===== src/rtl/k2_pkg.sv =====
// Shared types and constants for the K2 program sequencer.
package k2_pkg;

    localparam int K2_ADDR_W  = 4;
    localparam int K2_INSTR_W = 8;
    localparam int K2_CNT_W   = 16;

    localparam logic [3:0] OP_J  = 4'b1010;
    localparam logic [3:0] OP_JC = 4'b1011;

    typedef enum logic [2:0] {
        S_IDLE,
        S_FETCH,
        S_ISSUE,
        S_PAUSE,
        S_HALT
    } seq_state_t;

endpackage


===== src/rtl/k2_next_pc.sv =====
// Next-PC resolution for the K2 sequencer: sequential increment or J/JC target.
module k2_next_pc
    import k2_pkg::*;
#(
    parameter int ADDR_W  = K2_ADDR_W,
    parameter int INSTR_W = K2_INSTR_W
) (
    input  logic [INSTR_W-1:0] ir,
    input  logic [ADDR_W-1:0]  pc,
    input  logic               carry_in,
    output logic [ADDR_W-1:0]  pc_next,
    output logic               jump_taken,
    output logic               self_jump
);

    logic [3:0]        opcode;
    logic [ADDR_W-1:0] target;

    assign opcode = ir[INSTR_W-1 -: 4];
    assign target = ir[ADDR_W-1:0];

    // Increment wraps naturally at 2^ADDR_W.
    always_comb begin
        jump_taken = (opcode == OP_J) || ((opcode == OP_JC) && carry_in);
        pc_next    = jump_taken ? target : pc + ADDR_W'(1);
        self_jump  = jump_taken && (target == pc);
    end

endmodule


===== src/rtl/k2_fetch_sequencer.sv =====
// K2 program sequencer: PC, ROM fetch, instruction register, valid/ready issue
// with local jump resolution and run/halt/single-step control.
module k2_fetch_sequencer
    import k2_pkg::*;
#(
    parameter int ADDR_W  = K2_ADDR_W,
    parameter int INSTR_W = K2_INSTR_W,
    parameter int CNT_W   = K2_CNT_W
) (
    input  logic               clk,
    input  logic               rst,
    input  logic               run,
    input  logic               step_mode,
    input  logic               step,
    output logic [ADDR_W-1:0]  rom_addr,
    input  logic [INSTR_W-1:0] rom_data,
    output logic [INSTR_W-1:0] ir,
    output logic               ir_valid,
    input  logic               ir_ready,
    input  logic               carry_in,
    output logic [ADDR_W-1:0]  pc,
    output logic               halted,
    output logic [CNT_W-1:0]   instr_count
);

    seq_state_t         state_reg;
    seq_state_t         state_next;
    logic [ADDR_W-1:0]  pc_reg;
    logic [ADDR_W-1:0]  pc_next_reg;
    logic [INSTR_W-1:0] ir_reg;
    logic               halted_reg;
    logic [CNT_W-1:0]   instr_count_reg;

    logic [ADDR_W-1:0]  resolved_pc;
    logic               jump_taken;
    logic               self_jump;
    logic               handshake;
    logic               halt_hit;

    k2_next_pc #(
        .ADDR_W  (ADDR_W),
        .INSTR_W (INSTR_W)
    ) u_next_pc (
        .ir         (ir_reg),
        .pc         (pc_reg),
        .carry_in   (carry_in),
        .pc_next    (resolved_pc),
        .jump_taken (jump_taken),
        .self_jump  (self_jump)
    );

    assign handshake = (state_reg == S_ISSUE) && ir_ready;
    assign halt_hit  = jump_taken && self_jump;

    always_comb begin
        state_next = state_reg;
        ir_valid   = 1'b0;
        case (state_reg)
            S_IDLE: begin
                if (run) begin
                    state_next = S_FETCH;
                end
            end
            S_FETCH: begin
                state_next = S_ISSUE;
            end
            S_ISSUE: begin
                ir_valid = 1'b1;
                // run/step_mode only take effect once the pending instruction is accepted
                if (ir_ready) begin
                    if (halt_hit) begin
                        state_next = S_HALT;
                    end else if (step_mode) begin
                        state_next = S_PAUSE;
                    end else if (!run) begin
                        state_next = S_IDLE;
                    end else begin
                        state_next = S_FETCH;
                    end
                end
            end
            S_PAUSE: begin
                if (!run) begin
                    state_next = S_IDLE;
                end else if (step || !step_mode) begin
                    state_next = S_FETCH;
                end
            end
            S_HALT: begin
                state_next = S_HALT;
            end
            default: begin
                state_next = S_IDLE;
            end
        endcase
    end

    always_ff @(posedge clk) begin
        if (rst) begin
            state_reg       <= S_IDLE;
            pc_reg          <= '0;
            pc_next_reg     <= '0;
            ir_reg          <= '0;
            halted_reg      <= 1'b0;
            instr_count_reg <= '0;
        end else begin
            state_reg <= state_next;
            if (state_reg == S_FETCH) begin
                ir_reg <= rom_data;
                pc_reg <= pc_next_reg;
            end
            if (handshake) begin
                pc_next_reg <= resolved_pc;
                if (instr_count_reg != {CNT_W{1'b1}}) begin
                    instr_count_reg <= instr_count_reg + CNT_W'(1);
                end
                if (halt_hit) begin
                    halted_reg <= 1'b1;
                end
            end
        end
    end

    assign rom_addr    = pc_next_reg;
    assign ir          = ir_reg;
    assign pc          = pc_reg;
    assign halted      = halted_reg;
    assign instr_count = instr_count_reg;

endmodule


===== config.mk =====
export PLATFORM = ihp-sg13g2
export DESIGN_NAME = k2_fetch_sequencer
export DESIGN_NICKNAME = d
export VERILOG_FILES = /design/src/rtl/k2_pkg.sv /design/src/rtl/k2_next_pc.sv /design/src/rtl/k2_fetch_sequencer.sv
export SDC_FILE = /design/constraint.sdc
export NUM_CORES = 1
export LEC_CHECK = 0
export ABC_AREA = 1
export BUFFER_PORTS_ARGS = -buffer_cell sg13g2_buf_2
export CORE_MARGIN = 20
export CORE_UTILIZATION = 59
export CTS_CLUSTER_SIZE = 4
export DETAILED_ROUTE_END_ITERATION = 7
export GPL_TIMING_DRIVEN = 0
export PLACE_DENSITY = 0.9
export SETUP_SLACK_MARGIN = 0.02
export SYNTH_ARGS = -nofsm -noshare
export SYNTH_HDL_FRONTEND = slang
export SYNTH_HIERARCHICAL = 1
export SYNTH_SLANG_ARGS = --single-unit

===== constraint.sdc =====
create_clock -name clk -period 3 [get_ports clk]
set_clock_uncertainty 0.05 [all_clocks]
set_input_delay 0.6 -clock clk [delete_from_list [all_inputs] [get_ports clk]]
set_output_delay 0.6 -clock clk [all_outputs]
set_load 0.05 [all_outputs]

* Word-level counts from Yosys, hierarchy flattened
Cells that the tools add are included.
Operators by class: mux-type cells 10, eq/ne operators 11, add/subtract/negate cells 2, reduce and logical (&&, ||, !) cells 11
Operators by type and width (number):
- 16-bit by 1-bit adder with 16-bit output (second input constant) | 1
- 16-bit inequality test (second input constant) | 1
- 3-bit 2-to-1 mux | 5
- 3-bit one-hot mux with 5 select lines | 1
- 4-bit == test (second input constant) | 2
- 3-bit by 2-bit == test with 1-bit output (second input constant) | 2
- 4-bit by 1-bit adder with 4-bit output (second input constant) | 1
- 4-bit == test | 1
- 1-bit logical AND | 4
- 4-bit 2-to-1 mux | 1
- 2-bit inequality test (second input constant) | 2
- 2-bit AND reduction | 2
- 3-bit by 1-bit == test with 1-bit output (second input constant) | 1
- 3-bit == test (second input constant) | 1
- 3-bit zero test | 1
- 3-bit inequality test (second input constant) | 1
- 3-bit AND reduction | 1
- 1-bit logical OR | 2
- 1-bit 2-to-1 mux | 2
- 2-bit 2-to-1 mux | 1
- 1-bit zero test | 1
Word-level totals: input bits 15, logic and storage cells 40, flip-flop bits (word level) 36, output and inout bits 34

* Longest topological paths before layout
Gate-level depths: netlist of the first run.
depth in word-level cells 8, gate-level depth with buffers 10, mapped depth without buffers 10

* By module
Netlist of the first run, hierarchy kept.
Modules (own cells, without submodules):
- k2_fetch_sequencer | instances 1, cells an instance 227, seq. area each 1763.6 µm², area an instance 3398.4 µm²
- k2_next_pc | instances 1, cells an instance 31, seq. area each 0.0 µm², area an instance 293.9 µm²

* Least setup slack after synthesis of the first run
No wires, ideal clock.
path type register -> register, start point register state_reg[1], end point register instr_count_reg[12] (netlist: instr_count[12]), stages on the path, launching flop included 10, clock period less this slack 1653 ps, arrival 1483 ps, data required time 2830 ps, buffers on the path 1, setup slack 1347 ps, library setup time 120 ps, cells stage by stage dfrbpq_1 > inv_1 > nor3_1 > nand2_1 > buf_4 > nor2_1 > nand2_1 > nor2b_1 > nor2b_1 > nor2_1
Between the ends: longest elaborated chain between the ends 3
RTL lines:
- start, declared | RTL line k2_fetch_sequencer.sv:26 | seq_state_t state_reg;
- start signal, assigned | RTL line k2_fetch_sequencer.sv:107 | state_reg <= state_next;
- 3-bit by 2-bit == test with 1-bit output | RTL line k2_fetch_sequencer.sv:52 | assign handshake = (state_reg == S_ISSUE) && ir_ready;
- 1-bit logical AND | RTL line k2_fetch_sequencer.sv:52
- 2-bit AND reduction (no line)
- end signal, assigned | RTL line k2_fetch_sequencer.sv:115 | instr_count_reg <= instr_count_reg + CNT_W'(1);
- end, declared | RTL line k2_fetch_sequencer.sv:32 | logic [CNT_W-1:0] instr_count_reg;
No other way between the ends. A chain may end at the register's enable or synchronous reset.

* Worst setup path in the final report of the first run
start point register state_reg[1], end point output ir_valid
Between the ends: longest elaborated chain between the ends 2
RTL lines:
- 3-bit by 2-bit == test with 1-bit output | RTL line k2_fetch_sequencer.sv:58 | case (state_reg)
- 1-bit 2-to-1 mux | RTL line k2_fetch_sequencer.sv:58
- end, declared | RTL line k2_fetch_sequencer.sv:18 | output logic ir_valid,
No other way between the ends.

==> results of run 1 <==
==> cells by family (layout without fill, tap and decap cells) <==
| logic type | after synthesis | in the layout | synth area share |
|---|---|---|---|
| other | 1 | 36 | 0.00197 |
| flip-flops | 36 | 36 | 0.478 |
| AO/OA/AOI/OAI | 51 | 51 | 0.127 |
| XOR/XNOR | 11 | 11 | 0.0432 |
| AND/OR/NAND/NOR | 110 | 110 | 0.255 |
| buffers and inverters | 49 | 119 | 0.0958 |
==> worst max-delay path: stages, from the launching register on <==
cell and delay (ns):
dfrbpq_1 0.19, inv_1 0.05, nor3_1 0.30, buf_2 0.25
==> per-layer routing <==
| layer | up-vias | routed length, um | global-route usage |
|---|---|---|---|
| Metal1 | 1026 | - | - |
| Metal4 | 2 | 303 | 0.00308 |
| Metal3 | 50 | 2910 | 0.105 |
| Metal5 | - | 9 | 0 |
| Metal2 | 795 | 4000 | 0.196 |
==> Yosys cell counts (5+ instances only) <==
| library cell | number |
|---|---|
| nand3_1 | 21 |
| nor2_1 | 15 |
| dfrbpq_1 | 36 |
| nor2b_1 | 10 |
| xnor2_1 | 10 |
| a21oi_1 | 30 |
| nor3_1 | 5 |
| nand2_1 | 39 |
| nand2b_1 | 6 |
| inv_1 | 36 |
| o21ai_1 | 20 |
==> area by class of cell <==
class,count,area (sq um)
Buffer,9,129
Clock buffer,9,131
Clock inverter,4,21.8
Fill cell,264,1350
Inverter,40,225
Multi-Input combinational cell,172,1570
Sequential cell,36,1760
Tie cell,36,261
Timing Repair Buffer,57,499
==> through the flow <==
stage,worst slack (ns),std cells
3_3_place_gp,1.38,340
4_1_cts,1.34,363
3_5_place_dp,1.17,350
5_1_grt,1.23,363
6_report,1.34,363
2_1_floorplan,1.35,293
==> final timing paths <==
kind,from,to,cells past startpoint
worst min register to register,halted,halted,2
worst min-delay path,halted,halted,2
worst max-delay path,state_reg[1],ir_valid,3
worst max register to register,instr_count[0],instr_count[0],11
==> power by group <==
part           switching (mW)  internal, mW  total [mW]
Sequential             0.0356         0.719       0.755
Clock                   0.117         0.114       0.231
Combinational           0.188        0.0932       0.281
Total                   0.340         0.926        1.27
==> run metrics, run 1 <==
Critical Path End Type output port; initial antenna violation count 0; Post-DRT Antenna Nets 0; Max clock buf depth 2; vias in the first global route 1881; post-CTS setup buffer count 0; WP data arrival 1.01 ns; Power Density 275 nW/um^2; clk sink count 36; Slew @ Worst Pin 0.363 ns; Mapped Cells 258; Post-route DRC 0; status completed; Ports 49; worst min path class reg2reg; crit-path max FO 6; Peak Freq 0.603 GHz; Unique masters post-synth 26; Max Cap Viol 0; Area Overhead vs Synth 24.5%; most common cell after layout, fill and taps aside buf_2; synth warn 4; Synth area leader dfrbpq_1; clk slew on worst S/H paths 0.04 ns; max reg flops 16; share of post-route cells with drive strength above 1 0.201; n_taps 0; worst reg2reg setup slack 1.35 ns; CTS Root Cell buf_4; PortBufs 47; Pwr Total 1.27 mW; DR vias/cell 5.16; final hold violation count 0; Worst Setup Start Kind register; Final Max Tran Viols 0; TritonCTS Buffers 9; VDD IR max 1710 uV; Nets 376; Die Height 119 um; CTS Hold Bufs 0; path type of the worst setup path reg2out; die width 119 um; All-Layer GR Usage 0.0728; drt initial violations 72; most frequent cells in the layout 47 x buf_2, 40 x inv_1, 39 x nand2_1, 36 x dfrbpq_1, 36 x tiehi; TritonCTS clock tree built; CP required 2.35 ns; Seq cells post-synth 36; final wirelength 7230 um; design area 4600 sq um; detailed-router iteration count before antenna repair 4; synth top area cells dfrbpq_1 48%, nand2_1 7.7%, a21oi_1 7.4%, inv_1 5.3%, nand3_1 5.2%; Slew headroom 0.855; period utilisation layout 0.553; fin crit period 1.66 ns; ys flop type dfrbpq_1; die area 14200 sq um; H-tree Lvls 3; final setup vio count 0; Post-Place Cell Area 4450 sq um; Post-Syn Area 3690 sq um; final setup TNS 0 ns; max-fanout violation count 0; syn avg cell area 14.3 sq um; Pleak 110 nW; total number of vias 1873; sequential share of the synthesized area 0.478; DR WL/cell 19.9 um; largest net degree at the start of global routing 9; Finished Core Util 0.773; Synth top area share 0.478; post-CTS resize count 0; Final Wtd Congestion 0.494; worst skew pair latency 0.22 ns; Inserted Diodes 0; # rows 20; core box area 5950 sq um; first-pass GRT wire length 11400 um; final hold slack 0.250 ns; Starting Density 0.620; Detailed Place HPWL 5730 um; grt ovf 0; RSZ-0062 raised after global routing false
No activity file was read; power rests on OpenSTA's default activity.
==> inputs of run 2 (changes only) <==
--- a/config.mk
+++ b/config.mk
@@ -8,11 +8,11 @@
 export ABC_AREA = 1
 export BUFFER_PORTS_ARGS = -buffer_cell sg13g2_buf_2
 export CORE_MARGIN = 20
-export CORE_UTILIZATION = 59
+export CORE_UTILIZATION = 55
 export CTS_CLUSTER_SIZE = 4
 export DETAILED_ROUTE_END_ITERATION = 7
 export GPL_TIMING_DRIVEN = 0
-export PLACE_DENSITY = 0.9
+export PLACE_DENSITY = 0.85
 export SETUP_SLACK_MARGIN = 0.02
 export SYNTH_ARGS = -nofsm -noshare
 export SYNTH_HDL_FRONTEND = slang
==> constraint.sdc (replaced) <==
create_clock -name clk -period 1.7 [get_ports clk]
set_clock_uncertainty 0.05 [all_clocks]
set_input_delay 0.34 -clock clk [delete_from_list [all_inputs] [get_ports clk]]
set_output_delay 0.34 -clock clk [all_outputs]
set_load 0.05 [all_outputs]
==> run 2 against run 1 <==
Worst setup slack lost 1.2 ns. Design area up 0.75%. Highest routed layer is now Metal4. Register-to-register slack got worse by 1.2 ns. Clock-buffer cell count did not move. Via count is 0.43% higher. Die area grew 4.8%. Largest cell class unchanged. Sequential share of layout area decreased by 0.29 points. First-iteration DRC count rose by 32%. Worst hold slack lost 0.062 ns. Final cell count rose by 0.83%. Flip-flop and latch count stayed put.
==> run metrics, run 2 (synthesized netlist as in run 1, its figures left out) <==
status completed; H-tree Lvls 3; Flop pwr share 0.599; Switching Fraction 0.266; Pleak 112 nW; DR vias/cell 5.14; first-pass GRT wire length 11800 um; Peak Freq 0.650 GHz; fin crit period 1.54 ns; clk sink count 36; Ports 49; Die Height 122 um; CP required 1.75 ns; most common cell after layout, fill and taps aside buf_2; period utilisation layout 0.904; VDD IR max 2350 uV; most frequent cells in the layout 50 x buf_2, 40 x inv_1, 39 x nand2_1, 36 x dfrbpq_1, 36 x tiehi; area of the multi-input gates 1570 sq um; Post-route DRC 0; final hold slack 0.189 ns; Max clock buf depth 2; Final Max Tran Viols 0; CTS Hold Bufs 0; Slew @ Worst Pin 0.238 ns; All-Layer GR Usage 0.0738; Critical Path End Type register; largest net degree at the start of global routing 9; filler cell count in the final layout 327; worst min path class in2reg; RSZ-0062 raised after global routing false; Pwr Total 2.23 mW; max-fanout violation count 0; total number of vias 1881; Comb power frac 0.223; Setup crit end instr_count[3]; # rows 20; drt initial violations 95; TritonCTS Buffers 9; DR WL/cell 20.1 um; final setup vio count 0; max reg flops 16; Slew headroom 0.905; detailed-router iteration count before antenna repair 4; P_int 1.64 mW; Area Overhead vs Synth 25.5%; path type of the worst setup path reg2reg; clk slew on worst S/H paths 0.04 ns; Power Density 481 nW/um^2; die width 122 um; worst skew pair latency 0.23 ns; TritonCTS clock tree built; Clk network pwr share 0.179; Starting Density 0.599; Inserted Diodes 0; Critical path origin instr_count[0]; share of post-route cells with drive strength above 1 0.210; FF-to-FF Start instr_count[0]; final wirelength 7350 um; initial antenna violation count 0; PortBufs 47; WP data arrival 1.59 ns; switching power 0.592 mW; grt ovf 0; final setup TNS 0 ns; Nets 379; crit-path max FO 8; worst reg-to-reg path cell count 12; core box area 6170 sq um; FF/Latch Area 1760 sq um; Worst Setup Start Kind register; die area 14900 sq um; final hold violation count 0; FF-to-FF End instr_count[3]; Final Wtd Congestion 0.490; n_taps 0; worst reg2reg setup slack 0.16 ns; Max Cap Viol 0; vias in the first global route 1844; CTS Root Cell buf_4; Detailed Place HPWL 5860 um; Post-DRT Antenna Nets 0
-- run 2: power by group through the flow --
stage / sequential (mW) / combinational [mW] / clock, mW
final: 1.33 / 0.496 / 0.398
after global routing: 1.34 / 0.541 / 0.445
after CTS: 1.33 / 0.495 / 0.407
after detailed placement: 1.35 / 0.494 / 0
after global placement: 1.34 / 0.471 / 0
after floorplan: 1.46 / 0.223 / 0
-- run 2: routing by layer --
| metal | vias to the layer above | part of all wire | wire, um | global-route usage |
|---|---|---|---|---|
| Metal4 | 0 | 0.028 | 207 | 0 |
| Metal2 | 808 | 0.56 | 4100 | 0.197 |
| Metal3 | 41 | 0.41 | 3040 | 0.109 |
| Metal5 | - | 0 | 0 | 0 |
| Metal1 | 1032 | - | - | - |
-- run 2: through the flow --
stage | setup WS, ns | util | instances | instance area (sq um)
after floorplan | 0.0471 | - | 293 | 3950
after global placement | 0.248 | 0.709 | 340 | 4370
after detailed placement | 0.0495 | 0.721 | 350 | 4450
after CTS | 0.0500 | 0.745 | 363 | 4600
after global routing | 0.00162 | 0.751 | 366 | 4630
final | 0.163 | 0.751 | 366 | 4630
-- run 2: worst max-delay path: stages (launching register included) --
cell,delay [ns]
dfrbpq_1,0.25
nand2_2,0.10
nor3_2,0.13
nand4_1,0.12
buf_2,0.11
nor3_2,0.09
nand4_1,0.11
buf_4,0.13
buf_8,0.08
buf_2,0.11
nand3_1,0.05
nand2_1,0.05
nor2_1,0.06
-- run 2: how the worst min path moves through the flow --
stage / from / to / slack [ns] / depth (start not counted)
after floorplan: state_reg[2] / state_reg[2] / 0.26 / 2
after global placement: halted / halted / 0.23 / 2
after detailed placement: halted / halted / 0.24 / 2
after CTS: rst / halted / 0.18 / 2
after global routing: rst / halted / 0.18 / 2
final: rst / halted / 0.19 / 2
-- run 2: timing repair --
item                       in CTS  in global routing
setup endpoints to repair       0                 10
setup buffers                   0                  3
gates resized for setup         0                  3
-- run 2: layout make-up --
cell class                      count  area share
Multi-Input combinational cell    172       0.340
Clock inverter                      4     0.00470
Tie cell                           36      0.0564
Sequential cell                    36       0.381
Buffer                              9      0.0278
Clock buffer                        9      0.0282
Inverter                           40      0.0486
Timing Repair Buffer               60       0.114
==> inputs of run 3 (changes only) <==
--- a/config.mk
+++ b/config.mk
@@ -16,5 +16,4 @@
 export SETUP_SLACK_MARGIN = 0.02
 export SYNTH_ARGS = -nofsm -noshare
 export SYNTH_HDL_FRONTEND = slang
-export SYNTH_HIERARCHICAL = 1
 export SYNTH_SLANG_ARGS = --single-unit
==> run 3 against run 2 <==
The flow now finishes with violations (negative setup slack). Via count is 11% higher. Synthesized cell count is 6.6% lower. Global-route usage is 0.98 points higher. Register-to-register slack worse by 0.19 ns. Clock-buffer cell count is 3 higher. Largest power group unchanged.
==> run metrics, run 3 <==
status finished, violations left; failing checks negative setup slack; final setup vio count 4; synth top area cells dfrbpq_1 48%, a21oi_1 5.7%, nand3_1 5.7%, xnor2_1 5.2%, inv_1 4.8%; period utilisation layout 1.01; final hold slack 0.209 ns; Starting Density 0.597; Area Overhead vs Synth 37.9%; syn avg cell area 15.2 sq um; Worst Setup Start Kind register; worst skew pair latency 0.22 ns; TritonCTS Buffers 9; Unique masters post-synth 25; Inserted Diodes 0; FF-to-FF Start instr_count[1]; CP Cell Sequence nand2_2 > nor3_2 > nand4_1 > buf_2 > nor3_2 > nand4_1 > nor3_2 > nand3_1 > buf_4 > buf_8 > buf_16 > nand3_1 > nand2_2 > nor2_2; Final Wtd Congestion 0.503; die area 14800 sq um; CP most frequent cell nor3_2; synth warn 1; CTS Hold Bufs 0; final worst slack -0.0240 ns; largest net degree at the start of global routing 9; clk sink count 36; slowest CP cell dfrbpq_2; FF-to-FF End instr_count[8]; DR vias/cell 5.39; ys flop type dfrbpq_1; worst min path class in2reg; Mapped Cells 241; sequential share of the synthesized area 0.482; most frequent cells in the layout 59 x buf_2, 41 x buf_1, 36 x inv_1, 36 x tiehi, 32 x dfrbpq_1; Post-DRT Antenna Nets 0; worst reg2reg setup slack -0.02 ns; Synth top cells by count 36 x dfrbpq_1, 32 x inv_1, 23 x a21oi_1, 23 x nand3_1, 19 x o21ai_1; Final Max Tran Viols 0; first-pass GRT wire length 13300 um; n_taps 0; crit-path max FO 8; worst reg-to-reg path cell count 14; Slew headroom 0.894; initial antenna violation count 0; delay-heaviest family, CP simple AND/OR/NAND/NOR gates; CP bufs+invs 4; grt ovf 0; hold path start rst; Cell Count, Final, Fillers Out 387; Critical Path End Type register; drt initial violations 152; Synth top area share 0.482; top-count cell post-synth dfrbpq_1; Die Height 122 um; most common cell after layout, fill and taps aside buf_2; vias in the first global route 2069; Pwr Total 2.39 mW; VDD IR max 6130 uV; DR WL/cell 22.7 um; share of post-route cells with drive strength above 1 0.307; Pleak 103 nW; Metal2 WL 4550 um; fin crit period 1.72 ns; PortBufs 48; Ports 49; Nets 397; Cell Count Post-Placement 333; DR WL Metal3 3430 um; Worst Hold Depth 2; CP required 1.75 ns; final wirelength 8770 um; CTS Root Cell buf_4; max reg flops 16; Critical Path Max Stage Delay 0.20 ns; TritonCTS clock tree built; Slew @ Worst Pin 0.266 ns; filler cell count in the final layout 241; Detailed Place HPWL 5670 um; die width 122 um; clk slew on worst S/H paths 0.05 ns; max-fanout violation count 0; Seq cells post-synth 36; Synth area leader dfrbpq_1; Post-route DRC 0; Post-Syn Area 3660 sq um; core box area 6130 sq um; WP data arrival 1.77 ns; detailed-router iteration count before antenna repair 4; total number of vias 2084; H-tree Lvls 3; Power Density 474 nW/um^2; Worst Hold End rom_addr[1]; # rows 20; Peak Freq 0.580 GHz; WL Metal4 794 um; final hold violation count 0; All-Layer GR Usage 0.0836; Max Cap Viol 0; RSZ-0062 raised after global routing true; path type of the worst setup path reg2reg; Max clock buf depth 2
## run 3: metrics by stage
stage / TNS, ns / utilization / instance area [sq um] / worst slack [ns]
global route: -1.33 / 0.823 / 5050 / -0.125
CTS: -0.0366 / 0.815 / 5000 / -0.0131
global placement: -2.04 / 0.712 / 4370 / -0.154
detailed placement: -5.50 / 0.722 / 4430 / -0.474
floorplan: -1.21 / - / 3930 / -0.0925
finish: -0.0424 / 0.823 / 5050 / -0.0240
## run 3: timing repair
action,in CTS,in global routing
resized for setup,12,16
endpoints found under the setup margin,16,20
setup buffers,56,5
pin swaps,14,17
## run 3: cell type report
type                       count  area (sq um)  share of cell area
multi-input combinational    161          1630               0.323
clock inverter                 4          21.8             0.00431
tie                           36           261              0.0518
clock buffer                  12           152              0.0302
sequential                    36          1770               0.351
buffer                         9          90.7              0.0180
timing repair buffer          95           920               0.182
inverter                      34           200              0.0395
## run 3: kinds of logic after synthesis
family / count (synthesis) / synth area share
compound gates: 49 / 0.132
xor+xnor: 16 / 0.0634
buf+inv: 43 / 0.0793
flops: 36 / 0.482
other cells: 1 / 0.00198
simple gates: 96 / 0.242
## run 3: how the worst max path moves through the flow
stage                    from              to  slack, ns  cells past startpoint
5_1_grt        instr_count[1]  instr_count[9]      -0.12                     14
6_report       instr_count[1]  instr_count[8]      -0.02                     14
4_1_cts        instr_count[0]  instr_count[6]      -0.01                     13
2_1_floorplan  instr_count[0]  instr_count[9]      -0.09                     12
3_5_place_dp   instr_count[0]  instr_count[4]      -0.47                     13
3_3_place_gp   instr_count[0]  instr_count[6]      -0.15                     12
## run 3: metal layers
layer	GRT usage	vias up	part of all wire
Metal5	0	-	0
Metal1	-	1064	-
Metal4	0.00587	0	0.091
Metal2	0.225	904	0.52
Metal3	0.118	116	0.39
## run 3: where the power goes
group / switching (mW) / internal [mW]
combinational: 0.403 / 0.195
clock: 0.215 / 0.221
sequential: 0.0650 / 1.29
total: 0.683 / 1.71
